This run uses the ASAP7 PDK with modified .lib files. The gates' delay, capacitance and power values were changed, so the results differ from those of the original ASAP7. The other PDK files (.lef, .gds, wire RC) are unchanged.

===== config.mk =====
export PLATFORM = asap7
export DESIGN_NAME = ifu_inst_queue_flat
export DESIGN_NICKNAME = d
export VERILOG_FILES = /design/src/rtl/ifu_inst_queue_if.sv /design/src/rtl/ifu_inst_queue.sv /design/src/flat_wrapper.sv
export SDC_FILE = /design/constraint.sdc
export NUM_CORES = 1
export LEC_CHECK = 0
export BUFFER_PORTS_ARGS = -buffer_cell BUFx4_ASAP7_75t_R
export CORE_AREA = 1.5 1.5 27.6 27.8
export CORNER = TC
export CTS_BUF_LIST = BUFx8_ASAP7_75t_R
export CTS_CLUSTER_SIZE = 20
export DETAILED_ROUTE_END_ITERATION = 16
export DIE_AREA = 0 0 29.1 29.3
export SETUP_SLACK_MARGIN = 40.0
export SYNTH_ARGS = -nofsm -noshare
export SYNTH_HDL_FRONTEND = slang
export SYNTH_SLANG_ARGS = --single-unit
export TC_NLDM_LIB_FILES = /design/modified/asap7sc7p5t_AO_RVT_TT_nldm_211120.lib /design/modified/asap7sc7p5t_INVBUF_RVT_TT_nldm_220122.lib /design/modified/asap7sc7p5t_OA_RVT_TT_nldm_211120.lib /design/modified/asap7sc7p5t_SIMPLE_RVT_TT_nldm_211120.lib /design/modified/asap7sc7p5t_SEQ_RVT_TT_nldm_220123.lib
export TNS_END_PERCENT = 5

===== constraint.sdc =====
# times in ps, capacitances in fF
create_clock -name clk -period 770 [get_ports clk]
set_input_delay 77 -clock clk [delete_from_list [all_inputs] [get_ports clk]]
set_output_delay 77 -clock clk [all_outputs]
set_load 0.5 [all_outputs]

===== src/rtl/ifu_inst_queue_if.sv =====
// ----------------------------------------------------------------------------
// ifu_inst_queue_if -- fetch-to-decode handshake bundle for the instruction
// queue.
//   Fetch side : ifu_valid, ifu_ready, ifu_pc, ifu_inst, ifu_err
//   Decode side: dec_valid, dec_ready, dec_pc, dec_inst, dec_err
// Modports:
//   master -- the surrounding pipeline (drives fetch offers, decode ready)
//   slave  -- the queue itself
// PC width comes from `HiCore_PC_SIZE (defaults to 32 when not set).
// ----------------------------------------------------------------------------
`ifndef HiCore_PC_SIZE
`define HiCore_PC_SIZE 32
`endif

interface ifu_inst_queue_if;
    logic                       ifu_valid;
    logic                       ifu_ready;
    logic [`HiCore_PC_SIZE-1:0] ifu_pc;
    logic [31:0]                ifu_inst;
    logic                       ifu_err;
    logic                       dec_valid;
    logic                       dec_ready;
    logic [`HiCore_PC_SIZE-1:0] dec_pc;
    logic [31:0]                dec_inst;
    logic                       dec_err;

    modport master (
        output ifu_valid, ifu_pc, ifu_inst, ifu_err, dec_ready,
        input  ifu_ready, dec_valid, dec_pc, dec_inst, dec_err
    );

    modport slave (
        input  ifu_valid, ifu_pc, ifu_inst, ifu_err, dec_ready,
        output ifu_ready, dec_valid, dec_pc, dec_inst, dec_err
    );
endinterface


===== src/rtl/ifu_inst_queue.sv =====
// ----------------------------------------------------------------------------
// ifu_inst_queue -- circular instruction queue between fetch and decode.
// Each entry holds {pc, inst, err}; entries leave in push order and the head
// entry is presented combinationally to decode.
// Ports:
//   clk       core clock, all state on rising edge
//   rst_n     asynchronous active-low reset (clears pointers, level, storage)
//   flush     discards every entry (and any same-cycle push) on next edge
//   bus       ifu_inst_queue_if.slave: fetch offer / decode head handshake
//   ifq_level current occupancy, 0..DEPTH
// Parameter DEPTH: 2, 4 or 8 entries.
// Optional feature: define HICORE_IFQ_BYPASS_EN to add a zero-latency path
// from fetch straight to decode while the queue is empty.
// ----------------------------------------------------------------------------
`ifndef HiCore_PC_SIZE
`define HiCore_PC_SIZE 32
`endif

module ifu_inst_queue #(
    parameter int DEPTH = 4
) (
    input  logic                         clk,
    input  logic                         rst_n,
    input  logic                         flush,
    ifu_inst_queue_if.slave              bus,
    output logic [$clog2(DEPTH):0]       ifq_level
);
    localparam int PTR_W = $clog2(DEPTH);
    localparam int LVL_W = PTR_W + 1;
    localparam int PC_W  = `HiCore_PC_SIZE;

    logic [PTR_W-1:0] rd_ptr_q, rd_ptr_d;
    logic [PTR_W-1:0] wr_ptr_q, wr_ptr_d;
    logic [LVL_W-1:0] level_q, level_d;
    logic [PC_W-1:0]  pc_q   [DEPTH];
    logic [PC_W-1:0]  pc_d   [DEPTH];
    logic [31:0]      inst_q [DEPTH];
    logic [31:0]      inst_d [DEPTH];
    logic             err_q  [DEPTH];
    logic             err_d  [DEPTH];

    logic empty;
    logic push;
    logic pop;
    logic byp_take;

    function automatic logic [PTR_W-1:0] ptr_inc(input logic [PTR_W-1:0] p);
        return (p == PTR_W'(DEPTH - 1)) ? '0 : p + 1'b1;
    endfunction

    assign empty         = (level_q == '0);
    assign bus.ifu_ready = (level_q < LVL_W'(DEPTH));
    assign ifq_level     = level_q;

`ifdef HICORE_IFQ_BYPASS_EN
    // While empty and not flushing, decode sees the fetch offer directly; a
    // word consumed this way never touches storage.
    logic byp;
    assign byp           = empty && !flush;
    assign bus.dec_valid = byp ? bus.ifu_valid : (!empty && !flush);
    assign bus.dec_pc    = byp ? bus.ifu_pc    : pc_q[rd_ptr_q];
    assign bus.dec_inst  = byp ? bus.ifu_inst  : inst_q[rd_ptr_q];
    assign bus.dec_err   = byp ? bus.ifu_err   : err_q[rd_ptr_q];
    assign byp_take      = byp && bus.ifu_valid && bus.dec_ready;
`else
    assign bus.dec_valid = !empty && !flush;
    assign bus.dec_pc    = pc_q[rd_ptr_q];
    assign bus.dec_inst  = inst_q[rd_ptr_q];
    assign bus.dec_err   = err_q[rd_ptr_q];
    assign byp_take      = 1'b0;
`endif

    // ifu_ready is low at full, so a pop in the same cycle cannot make room.
    assign push = bus.ifu_valid && bus.ifu_ready && !flush && !byp_take;
    // Only a stored head can be popped; a bypassed word is not in storage.
    assign pop  = bus.dec_valid && bus.dec_ready && !empty;

    always_comb begin
        rd_ptr_d = rd_ptr_q;
        wr_ptr_d = wr_ptr_q;
        level_d  = level_q;
        pc_d     = pc_q;
        inst_d   = inst_q;
        err_d    = err_q;
        if (flush) begin
            rd_ptr_d = '0;
            wr_ptr_d = '0;
            level_d  = '0;
        end else begin
            if (push) begin
                pc_d[wr_ptr_q]   = bus.ifu_pc;
                inst_d[wr_ptr_q] = bus.ifu_inst;
                err_d[wr_ptr_q]  = bus.ifu_err;
                wr_ptr_d         = ptr_inc(wr_ptr_q);
            end
            if (pop) begin
                rd_ptr_d = ptr_inc(rd_ptr_q);
            end
            case ({push, pop})
                2'b10:   level_d = level_q + 1'b1;
                2'b01:   level_d = level_q - 1'b1;
                default: level_d = level_q;
            endcase
        end
    end

    always_ff @(posedge clk or negedge rst_n) begin
        if (!rst_n) begin
            rd_ptr_q <= '0;
            wr_ptr_q <= '0;
            level_q  <= '0;
            for (int i = 0; i < DEPTH; i++) begin
                pc_q[i]   <= '0;
                inst_q[i] <= '0;
                err_q[i]  <= 1'b0;
            end
        end else begin
            rd_ptr_q <= rd_ptr_d;
            wr_ptr_q <= wr_ptr_d;
            level_q  <= level_d;
            pc_q     <= pc_d;
            inst_q   <= inst_d;
            err_q    <= err_d;
        end
    end
endmodule


===== src/flat_wrapper.sv =====
// flat-port wrapper written by rule: the top's interface ports become plain ports
module ifu_inst_queue_flat 
#(
    parameter int DEPTH = 4
)
  (clk, rst_n, flush, ifq_level, bus_ifu_valid, bus_ifu_pc, bus_ifu_inst, bus_ifu_err, bus_dec_ready, bus_ifu_ready, bus_dec_valid, bus_dec_pc, bus_dec_inst, bus_dec_err);
  ifu_inst_queue_if bus_i ();
  input  logic clk;
  input  logic rst_n;
  input  logic flush;
  output logic [$clog2(DEPTH):0] ifq_level;
  input wire logic [$bits(bus_i.ifu_valid)-1:0] bus_ifu_valid;
  input wire logic [$bits(bus_i.ifu_pc)-1:0] bus_ifu_pc;
  input wire logic [$bits(bus_i.ifu_inst)-1:0] bus_ifu_inst;
  input wire logic [$bits(bus_i.ifu_err)-1:0] bus_ifu_err;
  input wire logic [$bits(bus_i.dec_ready)-1:0] bus_dec_ready;
  output wire logic [$bits(bus_i.ifu_ready)-1:0] bus_ifu_ready;
  output wire logic [$bits(bus_i.dec_valid)-1:0] bus_dec_valid;
  output wire logic [$bits(bus_i.dec_pc)-1:0] bus_dec_pc;
  output wire logic [$bits(bus_i.dec_inst)-1:0] bus_dec_inst;
  output wire logic [$bits(bus_i.dec_err)-1:0] bus_dec_err;
  assign bus_i.ifu_valid = bus_ifu_valid;
  assign bus_i.ifu_pc = bus_ifu_pc;
  assign bus_i.ifu_inst = bus_ifu_inst;
  assign bus_i.ifu_err = bus_ifu_err;
  assign bus_i.dec_ready = bus_dec_ready;
  assign bus_ifu_ready = bus_i.ifu_ready;
  assign bus_dec_valid = bus_i.dec_valid;
  assign bus_dec_pc = bus_i.dec_pc;
  assign bus_dec_inst = bus_i.dec_inst;
  assign bus_dec_err = bus_i.dec_err;
  ifu_inst_queue #(.DEPTH(DEPTH)) u_core (.clk(clk), .rst_n(rst_n), .flush(flush), .bus(bus_i), .ifq_level(ifq_level));
endmodule

===== asap7_excerpts/config.mk =====
# Some lines of asap7/config.mk
# A value set with ?= is a default, which the design's own settings replace.
export DONT_USE_CELLS          = *x1p*_ASAP7* *xp*_ASAP7*
export DONT_USE_CELLS          += SDF* ICG*
export IO_PLACER_H             ?= M4
export IO_PLACER_V             ?= M5
export PLACE_DENSITY ?= 0.60
export MIN_ROUTING_LAYER       ?= M2
export MIN_CLK_ROUTING_LAYER   ?= M4
export MAX_ROUTING_LAYER       ?= M7

===== asap7_excerpts/tech.lef =====
# Some lines of asap7/lef/asap7_tech_1x_201209.lef
LAYER M2
  TYPE ROUTING ;
  DIRECTION HORIZONTAL ;
  WIDTH 0.018 ;
  PITCH 0.045 0.036 ;
END M2
LAYER M3
  TYPE ROUTING ;
  DIRECTION VERTICAL ;
  PITCH 0.036 ;
  WIDTH 0.018 ;
END M3
LAYER M4
  TYPE ROUTING ;
  DIRECTION HORIZONTAL ;
  PITCH 0.048 ;
  WIDTH 0.024 ;
END M4
LAYER M5
  TYPE ROUTING ;
  DIRECTION VERTICAL ;
  PITCH 0.048 ;
  WIDTH 0.024 ;
END M5
LAYER M6
  TYPE ROUTING ;
  DIRECTION HORIZONTAL ;
  PITCH 0.064 ;
  WIDTH 0.032 ;
END M6
LAYER M7
  TYPE ROUTING ;
  DIRECTION VERTICAL ;
  PITCH 0.064 ;
  WIDTH 0.032 ;
  TYPE ROUTING ;
  DIRECTION VERTICAL ;
END M7
# Some lines of asap7/lef/asap7sc7p5t_28_R_1x_220121a.lef
SITE asap7sc7p5t
  CLASS CORE ;
  SIZE 0.054 BY 0.270 ;
END asap7sc7p5t

===== asap7_excerpts/setRC.tcl =====
# Some lines of asap7/setRC.tcl
# kohm/um and fF/um, for estimates until the routed wires are extracted.
set_layer_rc -layer M2 -resistance 4.62311E-02 -capacitance 1.84542E-01
set_layer_rc -layer M3 -resistance 3.63251E-02 -capacitance 1.53955E-01
set_layer_rc -layer M4 -resistance 2.03083E-02 -capacitance 1.89434E-01
set_layer_rc -layer M5 -resistance 1.93005E-02 -capacitance 1.71593E-01
set_layer_rc -layer M6 -resistance 1.18619E-02 -capacitance 1.76146E-01
set_layer_rc -layer M7 -resistance 1.25311E-02 -capacitance 1.47030E-01
set_wire_rc -signal -resistance 3.23151E-02 -capacitance 1.73323E-01
set_wire_rc -clock -resistance 5.13971E-02 -capacitance 1.44549E-01

===== asap7_excerpts/modified/cells.lib =====
/* modified .lib (not the original values) */
/* Excerpt of the modified library that the flow read. Cells: for some kinds of gate, the type with
   the most total area after synthesis (run 1). It also covers part of the worst setup path after
   synthesis (run 1). Some of that path's arcs have their delay table, with only the index points
   near the path's slews and loads. Of an arc's conditions, only those that set its delay on the
   path are kept. The other tables are samples, cut to their first index points. Units and nominal
   conditions, the same in each file, are given once. Other cells, attributes and tables are
   omitted. */
/* /design/modified/asap7sc7p5t_AO_RVT_TT_nldm_211120.lib (modified) */
library (asap7sc7p5t_AO_RVT_TT_nldm_211120) {
  delay_model : table_lookup;
  capacitive_load_unit (1,ff);
  leakage_power_unit : "1pW";
  time_unit : "1ps";
  voltage_unit : "1V";
  nom_voltage : 0.7;
  lu_table_template (delay_template_7x7_x1) {
    variable_1 : input_net_transition;
    variable_2 : total_output_net_capacitance;
  }
  power_lut_template (power_template_7x7_x1) {
    variable_1 : input_transition_time;
    variable_2 : total_output_net_capacitance;
  }
  cell (AO21x1_ASAP7_75t_R) {
    area : 0.08748;
    leakage_power () {
      value : 140.746;
    }
    pin (Y) {
      direction : output;
      function : "(A1 * A2) + (B)";
      max_capacitance : 46.08;
      timing () {
        related_pin : "A1";
        timing_sense : positive_unate;
        timing_type : combinational;
        cell_rise (delay_template_7x7_x1) {
          index_1 ("5, 10");
          index_2 ("0.72, 1.44, 2.88");
          values ( \
            "14.6408, 17.5144, 22.7361", \
            "15.6136, 18.4858, 23.7027" \
          );
        }
      }
      internal_power () {
        related_pin : "B";
        when : "(!A1 * !A2)";
        rise_power (power_template_7x7_x1) {
          index_1 ("5, 10, 20");
          index_2 ("0.72, 1.44");
          values ( \
            "0.0768147, 0.0798958", \
            "0.0736531, 0.0765601", \
            "0.0705554, 0.0730054" \
          );
        }
      }
    }
    pin (A1) {
      direction : input;
      capacitance : 0.722832;
    }
    pin (A2) {
      direction : input;
      capacitance : 0.741026;
    }
    pin (B) {
      direction : input;
      capacitance : 0.741958;
    }
  }
}
/* /design/modified/asap7sc7p5t_INVBUF_RVT_TT_nldm_220122.lib (modified) */
library (asap7sc7p5t_INVBUF_RVT_TT_nldm_211120) {
  lu_table_template (delay_template_7x7_x1) {
    variable_1 : input_net_transition;
    variable_2 : total_output_net_capacitance;
  }
  cell (BUFx2_ASAP7_75t_R) {
    area : 0.0729;
    leakage_power () {
      value : 160.983;
    }
    pin (Y) {
      direction : output;
      function : "A";
      max_capacitance : 92.16;
      timing () {
        related_pin : "A";
        timing_sense : positive_unate;
        timing_type : combinational;
        cell_rise (delay_template_7x7_x1) {
          index_1 ("5, 10, 20");
          index_2 ("1.44, 2.88, 5.76");
          values ( \
            "16.2821, 19.47, 25.2144", \
            "17.9913, 21.1121, 26.9619", \
            "21.0973, 24.2392, 29.9583" \
          );
        }
      }
    }
    pin (A) {
      direction : input;
      capacitance : 0.496879;
    }
  }
  cell (INVx1_ASAP7_75t_R) {
    area : 0.04374;
    leakage_power () {
      value : 33.2532;
    }
    pin (Y) {
      direction : output;
      function : "!A";
      max_capacitance : 46.08;
      timing () {
        related_pin : "A";
        timing_sense : negative_unate;
        timing_type : combinational;
        cell_rise (delay_template_7x7_x1) {
          index_1 ("20, 40");
          index_2 ("0.72, 1.44");
          values ( \
            "15.7668, 20.7653", \
            "21.3383, 28.1501" \
          );
        }
      }
    }
    pin (A) {
      direction : input;
      capacitance : 0.595131;
    }
  }
}
/* /design/modified/asap7sc7p5t_OA_RVT_TT_nldm_211120.lib (modified) */
library (asap7sc7p5t_OA_RVT_TT_nldm_211120) {
  lu_table_template (delay_template_7x7_x1) {
    variable_1 : input_net_transition;
    variable_2 : total_output_net_capacitance;
  }
  cell (OA211x2_ASAP7_75t_R) {
    area : 0.11664;
    leakage_power () {
      value : 90.3142;
    }
    pin (Y) {
      direction : output;
      function : "(A1 * B * C) + (A2 * B * C)";
      max_capacitance : 92.16;
    }
    pin (A1) {
      direction : input;
      capacitance : 0.63452;
    }
    pin (A2) {
      direction : input;
      capacitance : 0.67198;
    }
    pin (B) {
      direction : input;
      capacitance : 0.511956;
    }
    pin (C) {
      direction : input;
      capacitance : 0.52579;
    }
  }
  cell (OA31x2_ASAP7_75t_R) {
    area : 0.2187;
    pin (Y) {
      direction : output;
      function : "(A1 * B1) + (A2 * B1) + (A3 * B1)";
      max_capacitance : 92.16;
      timing () {
        related_pin : "A2";
        timing_sense : positive_unate;
        timing_type : combinational;
        cell_rise (delay_template_7x7_x1) {
          index_1 ("20, 40, 80");
          index_2 ("1.44, 2.88");
          values ( \
            "25.6038, 28.909", \
            "30.7741, 34.0722", \
            "38.6272, 42.0447" \
          );
        }
      }
    }
    pin (A1) {
      direction : input;
      capacitance : 1.14628;
    }
    pin (A2) {
      direction : input;
      capacitance : 1.15221;
    }
    pin (A3) {
      direction : input;
      capacitance : 1.38273;
    }
    pin (B1) {
      direction : input;
      capacitance : 0.65234;
    }
  }
}
/* /design/modified/asap7sc7p5t_SIMPLE_RVT_TT_nldm_211120.lib (modified) */
library (asap7sc7p5t_SIMPLE_RVT_TT_nldm_211120) {
  lu_table_template (delay_template_7x7_x1) {
    variable_1 : input_net_transition;
    variable_2 : total_output_net_capacitance;
  }
  power_lut_template (power_template_7x7_x1) {
    variable_1 : input_transition_time;
    variable_2 : total_output_net_capacitance;
  }
  cell (AND4x1_ASAP7_75t_R) {
    area : 0.10206;
    pin (Y) {
      direction : output;
      function : "(A * B * C * D)";
      max_capacitance : 46.08;
      timing () {
        related_pin : "C";
        timing_sense : positive_unate;
        timing_type : combinational;
        cell_rise (delay_template_7x7_x1) {
          index_1 ("20, 40");
          index_2 ("0.72, 1.44");
          values ( \
            "47.0002, 53.0957", \
            "51.913, 58.0657" \
          );
        }
      }
    }
    pin (A) {
      direction : input;
      capacitance : 0.773006;
    }
    pin (B) {
      direction : input;
      capacitance : 0.718277;
    }
    pin (C) {
      direction : input;
      capacitance : 0.714095;
    }
    pin (D) {
      direction : input;
      capacitance : 0.738113;
    }
  }
  cell (AND5x2_ASAP7_75t_R) {
    area : 0.2916;
    leakage_power () {
      value : 174.68;
    }
    pin (Y) {
      direction : output;
      function : "(A * B * C * D * E)";
      max_capacitance : 368.64;
    }
    pin (A) {
      direction : input;
      capacitance : 1.29664;
    }
    pin (B) {
      direction : input;
      capacitance : 1.23366;
    }
    pin (C) {
      direction : input;
      capacitance : 1.27116;
    }
    pin (D) {
      direction : input;
      capacitance : 1.2319;
    }
    pin (E) {
      direction : input;
      capacitance : 1.21541;
    }
  }
  cell (FAx1_ASAP7_75t_R) {
    area : 0.20412;
    leakage_power () {
      value : 171.873;
    }
    pin (CON) {
      direction : output;
      function : "(!A * !B) + (!A * !CI) + (!B * !CI)";
      max_capacitance : 46.08;
      timing () {
        related_pin : "CI";
        timing_sense : negative_unate;
        timing_type : combinational;
        when : "(A * !B)";
        cell_fall (delay_template_7x7_x1) {
          index_1 ("10, 20, 40");
          index_2 ("0.72, 1.44, 2.88, 5.76");
          values ( \
            "11.9936, 15.2515, 21.6327, 34.2861", \
            "14.3528, 17.6313, 24.0845, 36.6634", \
            "18.5756, 22.556, 29.0045, 41.7352" \
          );
        }
      }
    }
    pin (SN) {
      direction : output;
      function : "(A * B * !CI) + (A * !B * CI) + (!A * B * CI) + (!A * !B * !CI)";
      max_capacitance : 46.08;
    }
    pin (A) {
      direction : input;
      capacitance : 1.88177;
    }
    pin (B) {
      direction : input;
      capacitance : 2.05661;
    }
    pin (CI) {
      direction : input;
      capacitance : 1.53929;
    }
  }
  cell (NAND2x1_ASAP7_75t_R) {
    area : 0.08748;
    leakage_power () {
      value : 83.9367;
    }
    pin (Y) {
      direction : output;
      function : "(!A) + (!B)";
      max_capacitance : 46.08;
      timing () {
        related_pin : "A";
        timing_sense : negative_unate;
        timing_type : combinational;
        cell_rise (delay_template_7x7_x1) {
          index_1 ("20, 40, 80");
          index_2 ("1.44, 2.88, 5.76");
          values ( \
            "25.5061, 33.4398, 49.0383", \
            "34.4356, 43.7175, 59.4614", \
            "47.3926, 59.7749, 79.3518" \
          );
        }
      }
    }
    pin (A) {
      direction : input;
      capacitance : 1.109;
    }
    pin (B) {
      direction : input;
      capacitance : 1.10917;
    }
  }
  cell (NOR2x1_ASAP7_75t_R) {
    area : 0.08748;
    leakage_power () {
      value : 83.7041;
    }
    pin (Y) {
      direction : output;
      function : "(!A * !B)";
      max_capacitance : 46.08;
      internal_power () {
        related_pin : "B";
        rise_power (power_template_7x7_x1) {
          index_1 ("5, 10");
          index_2 ("0.72, 1.44");
          values ( \
            "0.120883, 0.123252", \
            "0.117051, 0.120696" \
          );
        }
      }
    }
    pin (A) {
      direction : input;
      capacitance : 1.24169;
    }
    pin (B) {
      direction : input;
      capacitance : 1.2613;
    }
  }
  cell (NOR3x1_ASAP7_75t_R) {
    area : 0.16038;
    pin (Y) {
      direction : output;
      function : "(!A * !B * !C)";
      max_capacitance : 46.08;
      timing () {
        related_pin : "C";
        timing_sense : negative_unate;
        timing_type : combinational;
        cell_fall (delay_template_7x7_x1) {
          index_1 ("20, 40, 80");
          index_2 ("1.44, 2.88, 5.76");
          values ( \
            "15.972, 20.0109, 27.903", \
            "21.271, 25.8689, 33.7996", \
            "28.9984, 35.0024, 45.083" \
          );
        }
      }
    }
    pin (A) {
      direction : input;
      capacitance : 1.63164;
    }
    pin (B) {
      direction : input;
      capacitance : 1.58498;
    }
    pin (C) {
      direction : input;
      capacitance : 1.53165;
    }
  }
  cell (OR2x2_ASAP7_75t_R) {
    area : 0.08748;
    leakage_power () {
      value : 142.677;
    }
    pin (Y) {
      direction : output;
      function : "(A) + (B)";
      max_capacitance : 92.16;
      timing () {
        related_pin : "A";
        timing_sense : positive_unate;
        timing_type : combinational;
        cell_rise (delay_template_7x7_x1) {
          index_1 ("5, 10");
          index_2 ("1.44, 2.88, 5.76");
          values ( \
            "15.6997, 18.5624, 23.6835", \
            "17.1966, 20.0729, 25.1963" \
          );
        }
      }
    }
    pin (A) {
      direction : input;
      capacitance : 0.704337;
    }
    pin (B) {
      direction : input;
      capacitance : 0.723862;
    }
  }
  cell (TIEHIx1_ASAP7_75t_R) {
    area : 0.04374;
    leakage_power () {
      value : 0.587478;
    }
    pin (H) {
      direction : output;
      function : "1";
    }
  }
  cell (XNOR2x2_ASAP7_75t_R) {
    area : 0.16038;
    leakage_power () {
      value : 158.48;
    }
    pin (Y) {
      direction : output;
      function : "(A * B) + (!A * !B)";
      max_capacitance : 92.16;
      timing () {
        related_pin : "A";
        timing_sense : positive_unate;
        timing_type : combinational;
        when : "B";
        cell_rise (delay_template_7x7_x1) {
          index_1 ("5, 10, 20");
          index_2 ("1.44, 2.88");
          values ( \
            "24.1316, 28.2042", \
            "25.404, 29.476", \
            "27.8814, 31.9399" \
          );
        }
      }
    }
    pin (A) {
      direction : input;
      capacitance : 1.17691;
    }
    pin (B) {
      direction : input;
      capacitance : 1.13782;
    }
  }
}
/* /design/modified/asap7sc7p5t_SEQ_RVT_TT_nldm_220123.lib (modified) */
library (asap7sc7p5t_SEQ_RVT_TT_nldm_220123) {
  lu_table_template (delay_template_7x7) {
    variable_1 : input_net_transition;
    variable_2 : total_output_net_capacitance;
  }
  power_lut_template (passive_power_template_7x1) {
    variable_1 : input_transition_time;
  }
  cell (DFFASRHQNx1_ASAP7_75t_R) {
    area : 0.37908;
    leakage_power () {
      value : 201.988;
    }
    pin (QN) {
      direction : output;
      function : "IQN";
      max_capacitance : 46.08;
      timing () {
        related_pin : "CLK";
        timing_sense : non_unate;
        timing_type : rising_edge;
        cell_rise (delay_template_7x7) {
          index_1 ("5, 10");
          index_2 ("2.88, 5.76, 11.52");
          values ( \
            "93.6023, 113.917, 148.877", \
            "96.0918, 116.407, 151.368" \
          );
        }
      }
    }
    pin (CLK) {
      direction : input;
      capacitance : 0.587882;
      internal_power () {
        when : "(!D * !RESETN * !SETN * !QN)";
        rise_power (passive_power_template_7x1) {
          index_1 ("5, 10, 20");
          values ( \
            "0.146858, 0.145259, 0.142575" \
          );
        }
      }
    }
    pin (D) {
      direction : input;
      capacitance : 0.713332;
    }
    pin (RESETN) {
      direction : input;
      capacitance : 0.939533;
    }
    pin (SETN) {
      direction : input;
      capacitance : 1.3709;
    }
    ff (IQN,IQNN) {
      clear : "!SETN";
      clocked_on : "CLK";
      next_state : "!D";
      preset : "!RESETN";
    }
  }
}

# results with the modified .lib
The excerpt's cells in the synthesized netlist (run 1)
{ "synth_cells_by_type": {"columns": ["lib_cell", "n", "total_area_um2"], "rows": [
  ["DFFASRHQNx1", 267, 101.214],
  ["AO21x1", 327, 28.606],
  ["NOR2x1", 261, 22.832],
  ["OA211x2", 65, 7.582],
  ["NAND2x1", 69, 6.036],
  ["OR2x2", 64, 5.599],
  ["BUFx2", 67, 4.884],
  ["INVx1", 76, 3.324],
  ["AND5x2", 3, 0.875],
  ["XNOR2x2", 3, 0.481],
  ["AND4x1", 3, 0.306],
  ["OA31x2", 1, 0.219],
  ["FAx1", 1, 0.204],
  ["NOR3x1", 1, 0.160],
  ["TIEHIx1", 1, 0.044],
  ["types not in the excerpt (13)", 123, 13.428],
  ["all cells", 1332, 195.795]
]} }

Worst setup path after synthesis (run 1), arc by arc
OpenSTA, ideal clock, no wires.
{ "synth_launch": {"path_type": "reg-to-reg", "launch_clk_at_ps": 0.0} }
{ "synth_path_arcs": {"columns": ["lib_cell", "pins", "edge_in_out", "input_slew_ps", "fanout", "load_cap_fF", "arc_delay_ps"], "rows": [
  ["DFFASRHQNx1", "CLK->QN", "rise->rise", 0.0, 5, 5.02, 106.2],
  ["AND3x1", "B->Y", "rise->rise", 82.2, 4, 4.23, 77.2],
  ["NOR3x1", "C->Y", "rise->fall", 63.7, 5, 3.93, 34.6],
  ["NAND2x1", "A->Y", "fall->rise", 38.3, 1, 1.54, 34.3],
  ["FAx1", "CI->CON", "rise->fall", 36.4, 3, 2.02, 24.3],
  ["INVx1", "A->Y", "fall->rise", 39.9, 1, 0.71, 21.3],
  ["AND4x1", "C->Y", "rise->rise", 23.7, 1, 1.13, 51.4],
  ["OA31x2", "A2->Y", "rise->rise", 27.2, 1, 0.71, 25.8]
]} }
{ "synth_capture": {"arrival_ps": 375.0, "t_required_ps": 742.9, "path_slack_ps": 367.9} }

# results with the modified .lib
==> run summary, run 1 <==
#FFs+latches synth -> 267
CTS tree -> done
Max_slew headroom -> 11.9%
Clock root buffer -> BUFx8
TritonRoute pass-1 iters -> 3
WP data required -> 693 ps
Tcrit/Tclk final -> 74.7%
Cts bufs inserted -> 41
RSZ-0062 raised after global routing -> no
Most frequent cells in the layout -> AO21x1, DFFASRHQNx1, TIEHIx1
ANT cells -> 0
Critical path fanouts, max -> 90
First-pass GRT wire length -> 6790 um
Register area share after synthesis -> 51.7%
Via density -> 6.70
Final Worst Setup Slack -> 194 ps
CTS clock-pin slew for the worst setup and hold paths -> 13 ps
Core box area -> 676 sq um
Slew @ Worst Pin -> 282 ps
Synthesis Warnings -> 1
Final Max Tran Viols -> 0
Inst Count DP -> 1,897
Post-DRT Antenna Nets -> 0
DRT iter0 DRCs -> 296
Starting Density -> 29.0%
Clock tree sinks -> 267
Number of H-tree levels -> 2
All-layer global routing usage -> 6.04%
WL final -> 4340 um
Die ar. -> 853 sq um
FP Rows -> 96
Cells after synthesis -> 1,332
Most common cell after layout, fill and taps aside -> AO21x1
Min Tclk post-route -> 576 ps
Synth cell types -> 28
I/O Buffers -> 139
Cell area after synthesis -> 196 sq um
Placement Setup Slack -> 297 ps
Post-Route Setup TNS -> 0 ps
Final nets -> 1,771
Max-Cap Viols -> 0
WP data arrival -> 499 ps
Status -> completed
Setup violators final -> 0
Crit path launch type -> flip-flop
Pin count of the biggest net entering global routing -> 104
Fin cells -> 1,966
Die W -> 29.1 um
Crit Path Category -> flip-flop to output port
Power per cell area -> 5840 nW/um^2
Fin. Hold Viols -> 0
Synthesis-to-finish area growth -> 18.3%
Avg Inst Size Synth -> 0.147 sq um
Gpl congestion -> 0.526
Worst-skew pair later-pin latency -> 78 ps
Gr ovfl total -> 0
Chip height -> 29.3 um
Average routed wire per standard cell -> 2.20 um
I/O pins -> 140
Vias in the first global route -> 12,400
Worst Setup End Kind -> output port
Leak -> 140 nW
Via count -> 13,200
Share of post-route cells with drive strength above 1 -> 21.2%
DP HPWL -> 2620 um
Postcts setup bufs -> 0
Max clock buf depth -> 3
Drc violations -> 0
Clk_skew -> 4.36 ps
Min-delay worst type -> input port to async pin
Fmax achieved -> 1740 MHz
Maximum VDD drop -> 0.00154 V
Post-cts resize count -> 0
critical path, stage by stage (launching register included):
cell         delay, ps
DFFASRHQNx1         93
BUFx3               79
BUFx6f              59
NAND2x1             27
OA211x2             42
AO21x1              20
BUFx4               24
report_power, final:
group	switching [mW]	total [mW]	leakage [nW]	internal (mW)
Combinational	0.281	0.530	93.9	0.249
Clock	0.176	0.313	12.3	0.137
Sequential	0.157	0.510	33.7	0.352
Total	0.614	1.35	140	0.738
synthesized netlist by cell type, drive strengths merged:
master     number  share of area [%]
OR2            64                2.9
AND3            5               0.22
AND2            6               0.27
OR3             3               0.13
XNOR2           3               0.25
BUF           104                4.5
AND4            3               0.16
OR4             2               0.10
INV            78                1.8
NOR3            1              0.082
TIEHI           1              0.022
AO21          327                 15
FA              1               0.10
OAI21          64                3.8
DFFASRHQN     267                 52
OA211          65                3.9
AND5            4               0.51
OA21            2               0.10
NOR2          261                 12
NAND2          69                3.1
OA31            1               0.11
AOI21           1              0.060
routing by layer:
metal  up-vias  track usage [%]  wire length (um)
M1        4860                -                 -
M2        7518             14.5              1750
M3         668             11.7              2040
M4         125             2.06               409
M5           0             1.42               138
M6           0                0                 0
M7           -                0                 0
area by class of cell:
type / count / area, sq um
Multi-Input combinational cell: 882 / 82.2
Timing Repair Buffer: 163 / 17.2
Fill cell: 3139 / 445
Sequential cell: 267 / 101
Clock inverter: 27 / 1.47
Tie cell: 267 / 11.7
Tap cell: 241 / 7.03
Inverter: 78 / 3.51
Clock buffer: 41 / 7.17
stage by stage:
stage	power, mW	utilization, %	instance area, sq um	hold WS, ps
3_3_place_gp	1.04	33.0	223	82.8
5_1_grt	1.42	34.2	232	7.89
6_report	1.35	34.2	232	13.7
4_1_cts	1.36	34.2	232	12.2
3_5_place_dp	1.04	33.0	223	86.6
2_1_floorplan	0.911	-	207	46.5
sequential cells by signal, indices dropped and copies added, names as in the netlist:
register,flops
u_core.inst_q,128
u_core.pc_q,128
u_core.err_q,4
u_core.ifq_level,3
u_core.rd_ptr_q,2
u_core.wr_ptr_q,2
what timing repair did:
| action | 4_1_cts | 5_1_grt |
|---|---|---|
| endpoints found under the setup margin | 0 | 0 |
| hold endpoints to repair | 2 | 0 |
| hold buffers | 1 | 0 |
cell families after synthesis:
group                      after synthesis  synth area share, %
xor gates and xnor gates                 3                0.246
other                                    1               0.0223
DFF                                    267                 51.7
adders and majority gates                1                0.104
AOI/OAI and AO/OA                      460                 22.6
and+or+nand+nor                        418                 19.1
buffers and inverters                  182                 6.28
path summary, 6_finish.rpt:
kind | from | endpoint | depth (start not counted) | slack, ps
setup reg to reg | u_core.ifq_level[2] | u_core.ifq_level[2] | 7 | 296
min in group clk | bus_ifu_inst[24] | u_core.inst_q[120] | 2 | 21
setup / recovery | u_core.rd_ptr_q[0] | bus_dec_inst[16] | 6 | 194
max in group asynchronous | rst_n | u_core.rd_ptr_q[0] | 3 | 559
hold reg to reg | u_core.inst_q[92] | u_core.inst_q[92] | 2 | 95
hold / removal | rst_n | u_core.inst_q[105] | 2 | 14
Note: power is estimated with default switching activity, not from simulation.
==> inputs of run 2 (changes only) <==
==> constraint.sdc (replaced) <==
# times in ps, capacitances in fF
create_clock -name clk -period 493 [get_ports clk]
set_input_delay 49.3 -clock clk [delete_from_list [all_inputs] [get_ports clk]]
set_output_delay 49.3 -clock clk [all_outputs]
set_load 0.5 [all_outputs]
# results with the modified .lib
==> run 2 against run 1 <==
Against the previous run: critical path depth is the same; first-iteration DRC count grew 17%; non-clock buffer count grew 88; combinational power grew 61%; sequential power grew 57%; critical path type unchanged; largest cell class unchanged.
==> run summary, run 2 (synthesis results as in run 1) <==
I/O pins -> 140 (unchanged)
DRT iter0 DRCs -> 345 (+17%)
Top sig layer -> M5
FP Rows -> 96 (unchanged)
I/O Buffers -> 139 (unchanged)
Post-DRT Antenna Nets -> 0 (unchanged)
WL final -> 4460 um (+2.8%)
Fin cells -> 2,054 (+4.5%)
Die ar. -> 853 sq um (unchanged)
Fmax achieved -> 2140 MHz
Tcrit/Tclk final -> 94.8%
Synthesis-to-finish area growth -> 22.5%
RSZ-0062 raised after global routing -> yes
Critical path fanouts, max -> 49 (-46%)
TritonRoute pass-1 iters -> 3 (unchanged)
Max clock buf depth -> 3 (unchanged)
Clock root buffer -> BUFx8
Via density -> 6.63 (-1.0%)
Pin count of the biggest net entering global routing -> 72 (-31%)
Maximum VDD drop -> 0.00225 V (+47%)
Share of post-route cells with drive strength above 1 -> 25.7% (+4.5 points)
Most frequent cells in the layout -> AO21x1, DFFASRHQNx1, TIEHIx1
Min-delay worst type -> input port to flip-flop
Max-Cap Viols -> 0 (unchanged)
CTS tree -> done
First-pass GRT wire length -> 7010 um (+3.3%)
Final Max Tran Viols -> 0 (unchanged)
Worst Setup End Kind -> output port
Clk_skew -> 3.88 ps (-0.489 ps)
Postcts setup bufs -> 0 (unchanged)
Die W -> 29.1 um (unchanged)
Via count -> 13,600 (+3.4%)
Drc violations -> 0 (unchanged)
Starting Density -> 29.0% (unchanged)
Average routed wire per standard cell -> 2.17 um (-1.6%)
Worst-skew pair later-pin latency -> 78 ps (about the same)
Post-Route Setup TNS -> 0 ps (unchanged)
Chip height -> 29.3 um (unchanged)
WP data arrival -> 418 ps (-80 ps)
Min Tclk post-route -> 468 ps
Core box area -> 676 sq um (unchanged)
DP HPWL -> 2830 um (+7.8%)
Slew @ Worst Pin -> 245 ps (-37.3 ps)
Leak -> 152 nW (+8.3%)
Clock tree sinks -> 267 (unchanged)
Vias in the first global route -> 12,800 (+3.7%)
Setup violators final -> 0 (unchanged)
Inst Count DP -> 1,918 (+1.1%)
M2 WL -> 1780 um (+1.9%)
Status -> completed
CTS clock-pin slew for the worst setup and hold paths -> 14 ps (about the same)
Crit Path Category -> flip-flop to output port
Crit path launch type -> flip-flop
Most common cell after layout, fill and taps aside -> AO21x1
Power per cell area -> 9000 nW/um^2 (+54%)
Total Power -> 2.16 mW (+60%)
Largest regs -> u_core.inst_q: 128 flops, u_core.pc_q: 128 flops, u_core.err_q: 4 flops
DR WL M3 -> 2160 um (+5.6%)
WP data required -> 444 ps (-249 ps)
ANT cells -> 0 (unchanged)
Number of H-tree levels -> 2 (unchanged)
Fin. Hold Viols -> 0 (unchanged)
Cts bufs inserted -> 42 (+2.4%)
Final nets -> 1,860 (+5.0%)
All-layer global routing usage -> 6.24% (+0.19 points)
Gpl congestion -> 0.514 (-2.2%)
M4 wire len -> 385 um (-5.9%)
Gr ovfl total -> 0 (unchanged)
Final Util -> 35.5% (+1.2 points)
Max_slew headroom -> 23.6% (+12 points)
==> run 2: repair_timing <==
action,in CTS,in global routing
endpoints found under the hold margin,302,0
endpoints found under the setup margin,1,36
hold buffers,68,0
pin swaps,0,9
==> run 2: cell type report <==
class / count / area, sq um
inverter: 78 / 3.53
clock inverter: 25 / 1.39
clock buffer: 43 / 7.52
timing repair buffer: 251 / 24.4
tie: 267 / 11.7
fill: 3174 / 436
sequential: 267 / 101
tap: 241 / 7.03
multi-input combinational: 882 / 83.0
==> run 2: worst paths after layout <==
kind | from | end | slack [ps] | cells past startpoint
setup / recovery | u_core.rd_ptr_q[0] | bus_dec_pc[12] | 25 | 6
hold / removal | bus_ifu_pc[15] | u_core.pc_q[79] | 7 | 3
setup reg to reg | u_core.wr_ptr_q[1] | u_core.pc_q[61] | 72 | 4
hold reg to reg | u_core.inst_q[92] | u_core.inst_q[92] | 95 | 2
max in group asynchronous | rst_n | u_core.pc_q[33] | 414 | 4
min in group asynchronous | rst_n | u_core.inst_q[73] | 12 | 4
==> run 2: critical path, stage by stage, from the launching register on <==
cell and delay (ps):
DFFASRHQNx1 101, BUFx6f 40, BUFx10 35, NAND2x2 38
OA211x2 28, AO21x1 18, BUFx4 25
==> run 2: metrics by stage <==
| stage | hold slack, ps | area [sq um] | setup slack (ps) |
|---|---|---|---|
| after floorplan | 18.8 | 207 | 90.9 |
| after global placement | 45.7 | 225 | 104 |
| after detailed placement | 45.9 | 225 | 102 |
| after CTS | 1.42 | 239 | 46.9 |
| after global routing | 1.21 | 240 | 18.5 |
| final | 7.04 | 240 | 25.5 |
==> run 2: power breakdown <==
group	leakage [nW]	switching [mW]	total, mW	internal, mW
Combinational	105	0.450	0.855	0.405
Clock	12.9	0.278	0.502	0.223
Sequential	33.7	0.252	0.802	0.550
Total	152	0.980	2.16	1.18
==> run 2: layer usage <==
metal	vias up	GRT usage, %
M7	-	0
M6	0	0
M5	0	1.42
M4	131	1.83
M3	652	12.5
M2	7802	14.7
M1	5037	-
